--- src/rtl/ctrl_seq.sv ---
// ctrl_seq: SAP-1 controller/sequencer; a six-step one-hot ring runs fetch (T1-T3) and execute (T4-T6).
// Ports: clk, rst_n (async active-low), run (advance/pause), opcode (IR nibble, used from T4 on),
//        t_state (one-hot T1..T6), control word (pc_inc, pc_out, mar_load, ram_out, ir_load, ir_out,
//        a_load, a_out, b_load, alu_out, alu_sub, out_load) and halt.
module ctrl_seq #(
  parameter logic [3:0] OPC_LDA = 4'b0000,
  parameter logic [3:0] OPC_ADD = 4'b0001,
  parameter logic [3:0] OPC_SUB = 4'b0010,
  parameter logic [3:0] OPC_OUT = 4'b1110,
  parameter logic [3:0] OPC_HLT = 4'b1111
) (
  input  logic       clk,
  input  logic       rst_n,
  input  logic       run,
  input  logic [3:0] opcode,
  output logic [5:0] t_state,
  output logic       pc_inc,
  output logic       pc_out,
  output logic       mar_load,
  output logic       ram_out,
  output logic       ir_load,
  output logic       ir_out,
  output logic       a_load,
  output logic       a_out,
  output logic       b_load,
  output logic       alu_out,
  output logic       alu_sub,
  output logic       out_load,
  output logic       halt
);
  typedef enum logic [5:0] {
    T1 = 6'b000001, T2 = 6'b000010, T3 = 6'b000100,
    T4 = 6'b001000, T5 = 6'b010000, T6 = 6'b100000
  } t_e;
  t_e st;
  // HLT needs no special state: the ring still steps T4->T5, then halt stops further rotation.
  always_ff @(posedge clk or negedge rst_n)
    if (!rst_n) begin
      st   <= T1;
      halt <= 1'b0;
    end else if (run && !halt) begin
      st <= t_e'({st[4:0], st[5]});
      if (st == T4 && opcode == OPC_HLT) halt <= 1'b1;
    end
  assign t_state = st;
  logic en, lda, add, sub, out, mem;
  always_comb begin
    en       = rst_n & run & ~halt;
    lda      = opcode == OPC_LDA;
    add      = opcode == OPC_ADD;
    sub      = opcode == OPC_SUB;
    out      = opcode == OPC_OUT;
    mem      = lda | add | sub;
    pc_out   = en & st[0];
    pc_inc   = en & st[1];
    ir_load  = en & st[2];
    mar_load = en & (st[0] | (st[3] & mem));
    ram_out  = en & (st[2] | (st[4] & mem));
    ir_out   = en & st[3] & mem;
    a_out    = en & st[3] & out;
    out_load = en & st[3] & out;
    b_load   = en & st[4] & (add | sub);
    a_load   = en & ((st[4] & lda) | (st[5] & (add | sub)));
    alu_out  = en & st[5] & (add | sub);
    alu_sub  = en & st[5] & sub;
  end
endmodule

--- config.mk ---
export PLATFORM = ihp-sg13g2
export DESIGN_NAME = ctrl_seq
export DESIGN_NICKNAME = d
export VERILOG_FILES = /design/src/rtl/ctrl_seq.sv
export SDC_FILE = /design/constraint.sdc
export NUM_CORES = 1
export LEC_CHECK = 0
export ABC_AREA = 1
export BUFFER_PORTS_ARGS = -buffer_cell sg13g2_buf_2
export CAP_MARGIN = 5
export CORE_AREA = 17 17 80 83
export DETAILED_ROUTE_END_ITERATION = 8
export DIE_AREA = 0 0 97 100
export PLACE_DENSITY = 0.51
export SYNTH_ARGS = -nofsm -noshare
export SYNTH_HDL_FRONTEND = slang
export SYNTH_SLANG_ARGS = --single-unit
--- constraint.sdc ---
create_clock -name clk -period 1.95 [get_ports clk]
set_input_delay 0.195 -clock clk [delete_from_list [all_inputs] [get_ports clk]]
set_output_delay 0.195 -clock clk [all_outputs]
set_load 0.02 [all_outputs]
* Word-level counts from Yosys, hierarchy flattened *
Index checks and enable logic that the tools add are counted.

word-level totals
  bits in registers = 7
  output and inout bits = 19
  input bits = 7
  logic and storage cells = 39

operators by class
  equal/unequal tests = 5
  reduce and logical (&&, ||, !) cells = 5
  bitwise gates (word level) = 27

operators with widths
  operator              count
  $and A1 B1 Y1         20
  $eq A4 B4 Y1 const B  2
  $eq A6 B4 Y1 const B  1
  $or A1 B1 Y1          6
  $eq A4 B1 Y1 const B  1
  $eq A4 B2 Y1 const B  1
  $logic_not A4 Y1      1
  $logic_and A1 B1 Y1   2
  $reduce_and A2 Y1     1
  $logic_not A1 Y1      1
  $not A1 Y1            1

* Depth between registers and ports, before layout *
Gate-level depths: netlist of the first run.

  depth in word-level cells = 6
  mapped depth = 5
  depth with buffers taken out = 5

* Worst setup path before layout of the first run *
No wires, ideal clock.

  kind = reg2out
  start = register halt
  end = output out_load
  data arrival time = 0.990 ns
  buffers on the path = 1
  setup slack = 0.765 ns
  stages on the path, launching flop included = 5
  required time = 1.755 ns
  path through = dfrbpq_1 -> inv_4 -> nand3_1 -> nor4_1 -> buf_1

between the ends
  longest elaborated chain between the ends = 4

ends and longest elaborated chain
  element                     line  source
  from (decl)                 29    output logic halt
  from (signal assigned)      40    halt <= 1'b0;
  from (signal assigned)      43    if (st == T4 && opcode == OPC_HLT) halt <= 1'b1;
  $not A1 Y1                  48    en = rst_n & run & ~halt;
  $and A1 B1 Y1               48
  $and A1 B1 Y1 (2 in a row)  -
  to (decl)                   28    output logic out_load,

Every way passes these cells.

* Final worst setup path of the first run *
  start = register halt
  end = output out_load

between the ends
  longest elaborated chain between the ends = 4

ends and longest elaborated chain
  element                     line  source
  $not A1 Y1                  48
  $and A1 B1 Y1               48
  $and A1 B1 Y1 (2 in a row)  61    out_load = en & st[3] & out;

Every way passes these cells.

==> out/summary.txt, run 1 <==
outcome - completed
Internal - 222 uW
worst-case clock skew - 0.720 ps
synthesis-stage register bit count - 7
largest net degree at the start of global routing - 9
Cell Area, Synth - 807 um2
post-synth net total - 75
H-tree depth - 1
sw frac - 15.7%
site row count - 16
unique cell type count in the Yosys netlist - 15
Max FO, Critical Path - 5
Nets - 106
core area - 3770 um2
Vias - 487
unrepaired setup endpoints after global routing - no
grt ovf - 0
r2r setup slk - 1260 ps
PD cells - 245 nW/um2
Final Hold Fails - 0
gp weighted congestion - 0.455
Longest Clk Path Bufs - 2
Worst Min Path Start - run
register area - 343 um2
Iter 0 DRT Violations - 33
Slew @ Worst Pin - 215 ps
global-route wire length before repair - 3.22 mm
clock power share - 25.0%
top cell type by total area after synthesis - dfrbpq_1
average size of a mapped cell - 11.9 um2
fraction of layout cells with a size suffix above 1 - 32.7%
Rel. slew slack - 91.4%
worst hold path type - primary input to register
I/O Pins - 26
max-fanout violation count - 0
Initial Util - 21.4%
Num CTS Buffers - 3
Max Freq - 0.878 GHz
min Tclk post-route - 1140 ps
Worst setup EP type - output pin
GRT Overall Usage - 3.21%
initial antenna violation count - 0
Comb power frac - 5.1%
sequential area share after synthesis - 42.5%
# port buffers - 25
Reg power frac - 69.9%
Skew-Pair Late Insertion Delay - 150 ps
filler instances - 283
CP Data Required Time - 1750 ps
Post-route DRC - 0
kind of critical path - register to output pin
area of the multi-input gates - 370 um2
top post-synthesis cells by area - dfrbpq_1 42%, nand2_1 19%, inv_1 9.4%, o21ai_1 6.7%, nor2_1 5.4%
WL per Instance - 20.8 um
clock sink total - 7
postcts setup bufs - 0
DP HPWL - 1.74 mm
max-cap violations - 0
CTS tree - done
Layout Utilization - 28.5%
die area - 9700 um2
ant diodes - 0
startpoint types - register
Final setup viols - 0
Fin Hold WS - 274 ps
clk root buf - buf_2
ANT nets after route - 0
setup TNS - 0 ps
Sw Pwr - 41.3 uW
leakage - 0.168 uW
top cell type's share of synthesized area - 42.5%
period utilization - 58.4%
Max Slew Vio Count - 0
PostCTS Resize Cnt - 0
crit path from - halt$_DFFE_PN0P_
r2r startpoint - halt$_DFFE_PN0P_
CTS Hold Bufs - 0
VDD IR max - 1380 uV
final WL - 2.04 mm
Vias/cell - 4.97
DRT Pass-1 Iters - 2
Area Growth Syn to Fin - 33.0%
synthesized instance count - 68
die width - 97 um
Synth Warn # - 1
crit path DAT - 940 ps
vias in the first global route - 524
n_taps - 0
clock transition at the registers of the reported paths - 50 ps
Die Ht - 100 um
-- cells in the final DEF (no fill, tap or decap) --
cell       n
nand2_1   21
nor2_1     6
nor2_2     1
buf_1      2
inv_4      1
nor4_1     2
buf_2     28
o21ai_1    6
nor2b_2    1
dfrbpq_1   7
nand3_1    3
nand2b_1   1
inv_1     15
nor2b_1    2
nand2_2    1
nor3_1     1
-- power groups by stage --
stage,logic [uW],registers [uW],clock network [uW]
2_1_floorplan,4.96,187,0
3_3_place_gp,13.1,187,0
4_1_cts,13.4,184,67.1
6_report,13.4,184,65.9
3_5_place_dp,13.3,187,0
5_1_grt,15.0,184,72.8
-- through the flow --
stage          total power (uW)  setup WS (ps)  cells  instance area (um2)
2_1_floorplan               192            765     68                  807
3_3_place_gp                200            880     94                 1040
3_5_place_dp                200            847     94                 1040
4_1_cts                     265            787     98                 1070
5_1_grt                     272            665     98                 1070
6_report                    264            811     98                 1070
-- sequential cells by signal, indices dropped and copies added, names as in the netlist --
name	flops
halt	1
t_state	6
-- final cells by class --
cell class                 instances  share of cell area [%]
clock buffer                       3                    2.53
clock inverter                     1                   0.507
inverter                          15                    8.11
multi-input combinational         45                    34.5
sequential                         7                    31.9
timing repair buffer              27                    22.5
-- metal layers --
metal / global-route usage [%] / vias up / routed length [um]
Metal5: 0 / - / 0
Metal4: 0 / 0 / 11
Metal3: 5.28 / 4 / 896
Metal2: 7.94 / 213 / 1140
Metal1: - / 270 / -
-- worst paths after layout --
path                                     endpoint  depth (start not counted)
max in group asynchronous  t_state[3]$_DFFE_PN0P_                          2
hold / removal             t_state[4]$_DFFE_PN0P_                          3
min in group asynchronous  t_state[0]$_DFFE_PN1P_                          2
setup / recovery                         out_load                          4
setup reg to reg           t_state[1]$_DFFE_PN0P_                          5
hold reg to reg            t_state[0]$_DFFE_PN1P_                          1
-- Yosys cell counts --
master	count
nor2_1	6
nand2_1	21
nand3_1	3
inv_1	14
nor3_1	1
dfrbpq_1	7
nand2_2	1
nand2b_1	1
nor2_2	1
nor2b_2	1
nor2b_1	2
nor4_1	2
o21ai_1	6
inv_4	1
buf_1	1
-- logic make-up after synthesis --
logic type | share of synthesized area [%]
AND/OR/NAND/NOR | 39.1
buffers and inverters | 11.7
flip-flops | 42.5
AO/OA/AOI/OAI | 6.74
-- worst max-delay path, stage by stage, from the launching register on --
cell	delay [ps]
dfrbpq_1	200
inv_4	40
nand3_1	190
nor4_1	200
buf_2	160
Power figures use the tool's default switching activity.
==> inputs of run 2 (changes only) <==
--- a/config.mk
+++ b/config.mk
@@ -11,7 +11,7 @@
 export CORE_AREA = 17 17 80 83
 export DETAILED_ROUTE_END_ITERATION = 8
 export DIE_AREA = 0 0 97 100
-export PLACE_DENSITY = 0.51
+export PLACE_DENSITY = 0.53
 export SYNTH_ARGS = -nofsm -noshare
 export SYNTH_HDL_FRONTEND = slang
 export SYNTH_SLANG_ARGS = --single-unit
==> constraint.sdc (replaced) <==
create_clock -name clk -period 1.01 [get_ports clk]
set_input_delay 0.101 -clock clk [delete_from_list [all_inputs] [get_ports clk]]
set_output_delay 0.101 -clock clk [all_outputs]
set_load 0.02 [all_outputs]
==> run 2 against run 1 <==
Effect of this change:
- setup slack worse by 730 ps
- wire length down 4.1%
- sequential cell count unchanged
- clock skew up 1.5 ps
- cell count up 2.0%
- via count down 2.1%
- sequential share of layout area down 0.93 points
- clock power up 85%
- count of clock-buffer cells in the layout unchanged
- total power up 91%
- sequential power up 93%
- register-to-register slack worse by 1000 ps
- critical endpoint is now b_load
==> out/summary.txt, run 2 (synthesis results as in run 1) <==
max-fanout violation count - 0 (unchanged)
GRT Metal2 Usage - 6.87% (-1.1 points)
PD cells - 453 nW/um2 (+85%)
initial antenna violation count - 0 (unchanged)
WL per Instance - 19.6 um (-6.0%)
clock transition at the registers of the reported paths - 50 ps (about the same)
ant diodes - 0 (unchanged)
pre-CTS setup slack - 160 ps (-687 ps)
Max Freq - 1.07 GHz
Nets - 108 (+1.9%)
max reg flops - 6 (unchanged)
DP HPWL - 1.73 mm (-0.98%)
Metal3 Use GR - 5.89% (+0.61 points)
ANT nets after route - 0 (unchanged)
Final setup viols - 0 (unchanged)
DRT Pass-1 Iters - 4 (+2)
Max FO, Critical Path - 5 (unchanged)
outcome - completed
global-route wire length before repair - 3.14 mm (-2.5%)
CP Data Required Time - 910 ps (-840 ps)
die area - 9700 um2 (unchanged)
setup TNS - 0 ps (unchanged)
final WL - 1.96 mm (-4.1%)
startpoint types - register
leakage - 0.167 uW (-0.80%)
Longest Clk Path Bufs - 2 (unchanged)
die width - 97 um (unchanged)
GR peak layer - Metal2
Worst setup EP type - output pin
largest stage delay on the critical path - 200 ps (about the same)
CTS Hold Bufs - 0 (unchanged)
Num CTS Buffers - 3 (unchanged)
slowest cell on the critical path - dfrbpq_2
Rel. slew slack - 92.4% (+0.94 points)
VDD IR max - 2210 uV (+60%)
Vias/cell - 4.77 (-4.0%)
DP Area - 1060 um2 (+1.7%)
worst hold path type - primary input to register
commonest non-fill, non-tap cell in the layout - buf_2
CP cell instances - inv_4, nand3_1, buf_4, nor2_2, nor2b_2, buf_2
gp weighted congestion - 0.480 (+5.5%)
fraction of layout cells with a size suffix above 1 - 36.0% (+3.3 points)
H-tree depth - 1 (unchanged)
I/O Pins - 26 (unchanged)
Die Ht - 100 um (unchanged)
Post-route DRC - 0 (unchanged)
vias in the first global route - 533 (+1.7%)
cell area after layout - 1110 um2 (+3.5%)
kind of critical path - register to output pin
max-cap violations - 0 (unchanged)
Slew @ Worst Pin - 192 ps (-23.5 ps)
Metal4 Use GR - 0% (unchanged)
filler instances - 283 (unchanged)
period utilization - 92.4%
clk root buf - buf_2
n_taps - 0 (unchanged)
min Tclk post-route - 933 ps
Final Hold Fails - 0 (unchanged)
GRT Overall Usage - 3.16% (-0.045 points)
clock sink total - 7 (unchanged)
CP delay by family, top - simple AND/OR/NAND/NOR gates
Crit path buffers/inverters - 3 (+1)
core area - 3770 um2 (unchanged)
Iter 0 DRT Violations - 13 (-61%)
crit path DAT - 830 ps (-110 ps)
grt ovf - 0 (unchanged)
Skew-Pair Late Insertion Delay - 150 ps (about the same)
CTS tree - done
worst-case clock skew - 2.19 ps (+1.47 ps)
Area Growth Syn to Fin - 37.8%
site row count - 16 (unchanged)
Vias - 477 (-2.1%)
largest net degree at the start of global routing - 8 (-1)
leading cell types in the layout, fill and taps excluded - 28 x buf_2, 21 x nand2_1, 15 x inv_1
# port buffers - 25 (unchanged)
setup slack after layout - 76.5 ps (-735 ps)
Initial Util - 21.4% (unchanged)
Max Slew Vio Count - 0 (unchanged)
run 2: area by class of cell:
type | count | area, um2 | area share (%)
Sequential cell | 7 | 345 | 31.0
Clock buffer | 3 | 27.2 | 2.45
Timing Repair Buffer | 29 | 263 | 23.7
Inverter | 15 | 87.1 | 7.83
Clock inverter | 1 | 5.44 | 0.489
Multi-Input combinational cell | 45 | 385 | 34.6
run 2: worst min-delay path: stages:
cell and delay (ps):
buf_2 70, nand3_1 60, o21ai_1 50
run 2: power breakdown:
part	switching, uW	total (uW)	internal, uW
clock	60.3	122	61.5
sequential	0	356	356
combinational	14.1	25.6	11.5
total	74.5	504	429
run 2: timing repair:
action | CTS | global route
setup endpoints to repair | 2 | 4
gates resized for setup | 0 | 2
setup buffers | 1 | 0
run 2: final timing paths:
kind                             startpoint                endpoint  slack [ps]  cells after the start
hold / removal                          run  t_state[4]$_DFFE_PN0P_         170                      3
setup / recovery           halt$_DFFE_PN0P_                  b_load          80                      6
min in group asynchronous             rst_n        halt$_DFFE_PN0P_         360                      2
max in group asynchronous             rst_n  t_state[2]$_DFFE_PN0P_         630                      2
setup reg to reg           halt$_DFFE_PN0P_  t_state[3]$_DFFE_PN0P_         240                      6
hold reg to reg            halt$_DFFE_PN0P_        halt$_DFFE_PN0P_         310                      2
run 2: routing by layer:
metal	part of all wire (%)	wire length, um
Metal3	48	946
Metal4	0.051	1
Metal2	52	1010
Metal5	0	0
run 2: stage by stage:
step	util, %	hold slack, ps	instances	total power, uW
3_3_place_gp	28.1	302	95	387
5_1_grt	29.5	180	100	525
6_report	29.5	168	100	504
4_1_cts	29.3	165	100	508
2_1_floorplan	-	198	68	371
3_5_place_dp	28.1	310	95	386
==> inputs of run 3 (changes only) <==
--- a/config.mk
+++ b/config.mk
@@ -11,6 +11,7 @@
 export CORE_AREA = 17 17 80 83
 export DETAILED_ROUTE_END_ITERATION = 8
 export DIE_AREA = 0 0 97 100
+export MAX_ROUTING_LAYER = Metal4
 export PLACE_DENSITY = 0.53
 export SYNTH_ARGS = -nofsm -noshare
 export SYNTH_HDL_FRONTEND = slang
==> run 3 against run 2 <==
Effect of this change:
- clock power barely moved
- cell count did not move
- critical path type unchanged
- combinational power barely moved
- non-clock buffer count did not move
- total power barely moved
- sequential power barely moved
- count of clock-buffer cells in the layout did not move
- first-iteration DRC count did not move
- critical endpoint unchanged
- worst hold slack barely moved
- die area did not move
==> out/summary.txt, run 3 (synthesis results as in run 1) <==
outcome - completed
Vias - 481 (+0.84%)
max-cap violations - 0 (unchanged)
Worst setup EP type - output pin
filler instances - 283 (unchanged)
Metal4 routed WL - 1 um (unchanged)
max-fanout violation count - 0 (unchanged)
ANT nets after route - 0 (unchanged)
die width - 97 um (unchanged)
max reg flops - 6 (unchanged)
CP cell instances - inv_4, nand3_1, buf_4, nor2_2, nor2b_2, buf_2
clock transition at the registers of the reported paths - 50 ps (about the same)
PD cells - 453 nW/um2 (about the same)
Die Ht - 100 um (unchanged)
Final Power - 504 uW (about the same)
crit path DAT - 830 ps (about the same)
fin cells - 100 (unchanged)
Comb power frac - 5.1% (about the same)
startpoint types - register
sw frac - 14.8% (about the same)
r2r startpoint - halt$_DFFE_PN0P_
Rel. slew slack - 92.4% (unchanged)
leading cell types in the layout, fill and taps excluded - 28 x buf_2, 21 x nand2_1, 15 x inv_1
DRT Pass-1 Iters - 4 (unchanged)
n_taps - 0 (unchanged)
Final setup viols - 0 (unchanged)
Num CTS Buffers - 3 (unchanged)
worst-case clock skew - 2.19 ps (unchanged)
Fin Hold WS - 168 ps (-0.0470 ps)
commonest non-fill, non-tap cell in the layout - buf_2
initial antenna violation count - 0 (unchanged)
gp weighted congestion - 0.593 (+23%)
CTS tree - done
Reg power frac - 70.7% (about the same)
min Tclk post-route - 930 ps (-3.28 ps)
CP delay by family, top - simple AND/OR/NAND/NOR gates
Max FO, Critical Path - 5 (unchanged)
Internal - 429 uW (unchanged)
die area - 9700 um2 (unchanged)
largest net degree at the start of global routing - 8 (unchanged)
CP Data Required Time - 910 ps (about the same)
largest stage delay on the critical path - 200 ps (about the same)
GRT Overall Usage - 4.45% (+1.3 points)
placed insts - 95 (unchanged)
H-tree depth - 1 (unchanged)
global-route wire length before repair - 3.14 mm (unchanged)
WL per Instance - 19.6 um (+0.15%)
Worst Min Path Start - run
Longest Clk Path Bufs - 2 (unchanged)
DP HPWL - 1.73 mm (unchanged)
clock sink total - 7 (unchanged)
Slew @ Worst Pin - 192 ps (unchanged)
ant diodes - 0 (unchanged)
worst hold path type - primary input to register
Nets - 108 (unchanged)
grt ovf - 0 (unchanged)
site row count - 16 (unchanged)
fraction of layout cells with a size suffix above 1 - 36.0% (unchanged)
vias in the first global route - 535 (+0.38%)
Sw Pwr - 74.5 uW (about the same)
slowest cell on the critical path - dfrbpq_2
crit path from - halt$_DFFE_PN0P_
# port buffers - 25 (unchanged)
CTS Hold Bufs - 0 (unchanged)
Metal2 WL - 1.01 mm (unchanged)
VDD IR max - 2210 uV (unchanged)
area of the multi-input gates - 385 um2 (unchanged)
Initial Util - 21.4% (unchanged)
I/O Pins - 26 (unchanged)
Final Hold Fails - 0 (unchanged)
period utilization - 92.1% (-0.32 points)
core area - 3770 um2 (unchanged)
Vias/cell - 4.81 (+0.84%)
clk root buf - buf_2
Crit path buffers/inverters - 3 (unchanged)
Max Freq - 1.08 GHz (+0.35%)
final WL - 1.96 mm (+0.15%)
Iter 0 DRT Violations - 13 (unchanged)
leakage - 0.167 uW (unchanged)
Max Slew Vio Count - 0 (unchanged)
register area - 345 um2 (unchanged)
kind of critical path - register to output pin
clock power share - 24.2% (about the same)
Skew-Pair Late Insertion Delay - 150 ps (about the same)
Area Growth Syn to Fin - 37.8% (unchanged)
Metal3 wire len - 950 um (+0.42%)
Post-route DRC - 0 (unchanged)
-- run 3: cell counts in the layout (fill, tap and decap cells not counted) --
Identical to the previous run, type by type.
-- run 3: per-layer routing --
metal	GRT usage, %	part of all wire (%)
Metal4	0	0.051
Metal3	5.89	48
Metal5	-	0
Metal2	6.87	52
-- run 3: power by group through the flow --
stage	logic, uW	clock network, uW	registers [uW]
global route	28.9	140	356
finish	25.6	122	356
CTS	25.5	126	356
detailed placement	25.5	0	361
global placement	25.9	0	361
floorplan	9.98	0	361
-- run 3: area by class of cell --
| type | instances | area share [%] |
|---|---|---|
| Sequential cell | 7 | 31.0 |
| Multi-Input combinational cell | 45 | 34.6 |
| Timing Repair Buffer | 29 | 23.7 |
| Inverter | 15 | 7.83 |
| Clock buffer | 3 | 2.45 |
| Clock inverter | 1 | 0.489 |
-- run 3: timing repair --
action,in CTS,in global routing
resized for setup,0,2
setup endpoints to repair,2,4
setup buffers,1,0
-- run 3: per-stage QoR --
stage / util, % / setup slack [ps] / cell area, um2 / setup TNS [ps]
detailed placement: 28.1 / 160 / 1060 / 0
global route: 29.5 / -1.67 / 1110 / -1.67
floorplan: - / 65.9 / 818 / 0
finish: 29.5 / 79.8 / 1110 / 0
global placement: 28.1 / 179 / 1060 / 0
CTS: 29.3 / 59.1 / 1110 / 0
-- run 3: worst paths after layout --
kind | to | slack [ps] | depth (start not counted)
max | b_load | 80 | 6
min | t_state[4]$_DFFE_PN0P_ | 170 | 3
max reg2reg | t_state[3]$_DFFE_PN0P_ | 240 | 6
min reg2reg | halt$_DFFE_PN0P_ | 310 | 2
max in group asynchronous | t_state[2]$_DFFE_PN0P_ | 630 | 2
min in group asynchronous | halt$_DFFE_PN0P_ | 360 | 2
-- run 3: worst min-delay path: stages --
cell and delay [ps]:
buf_2 70, nand3_1 60, o21ai_1 50
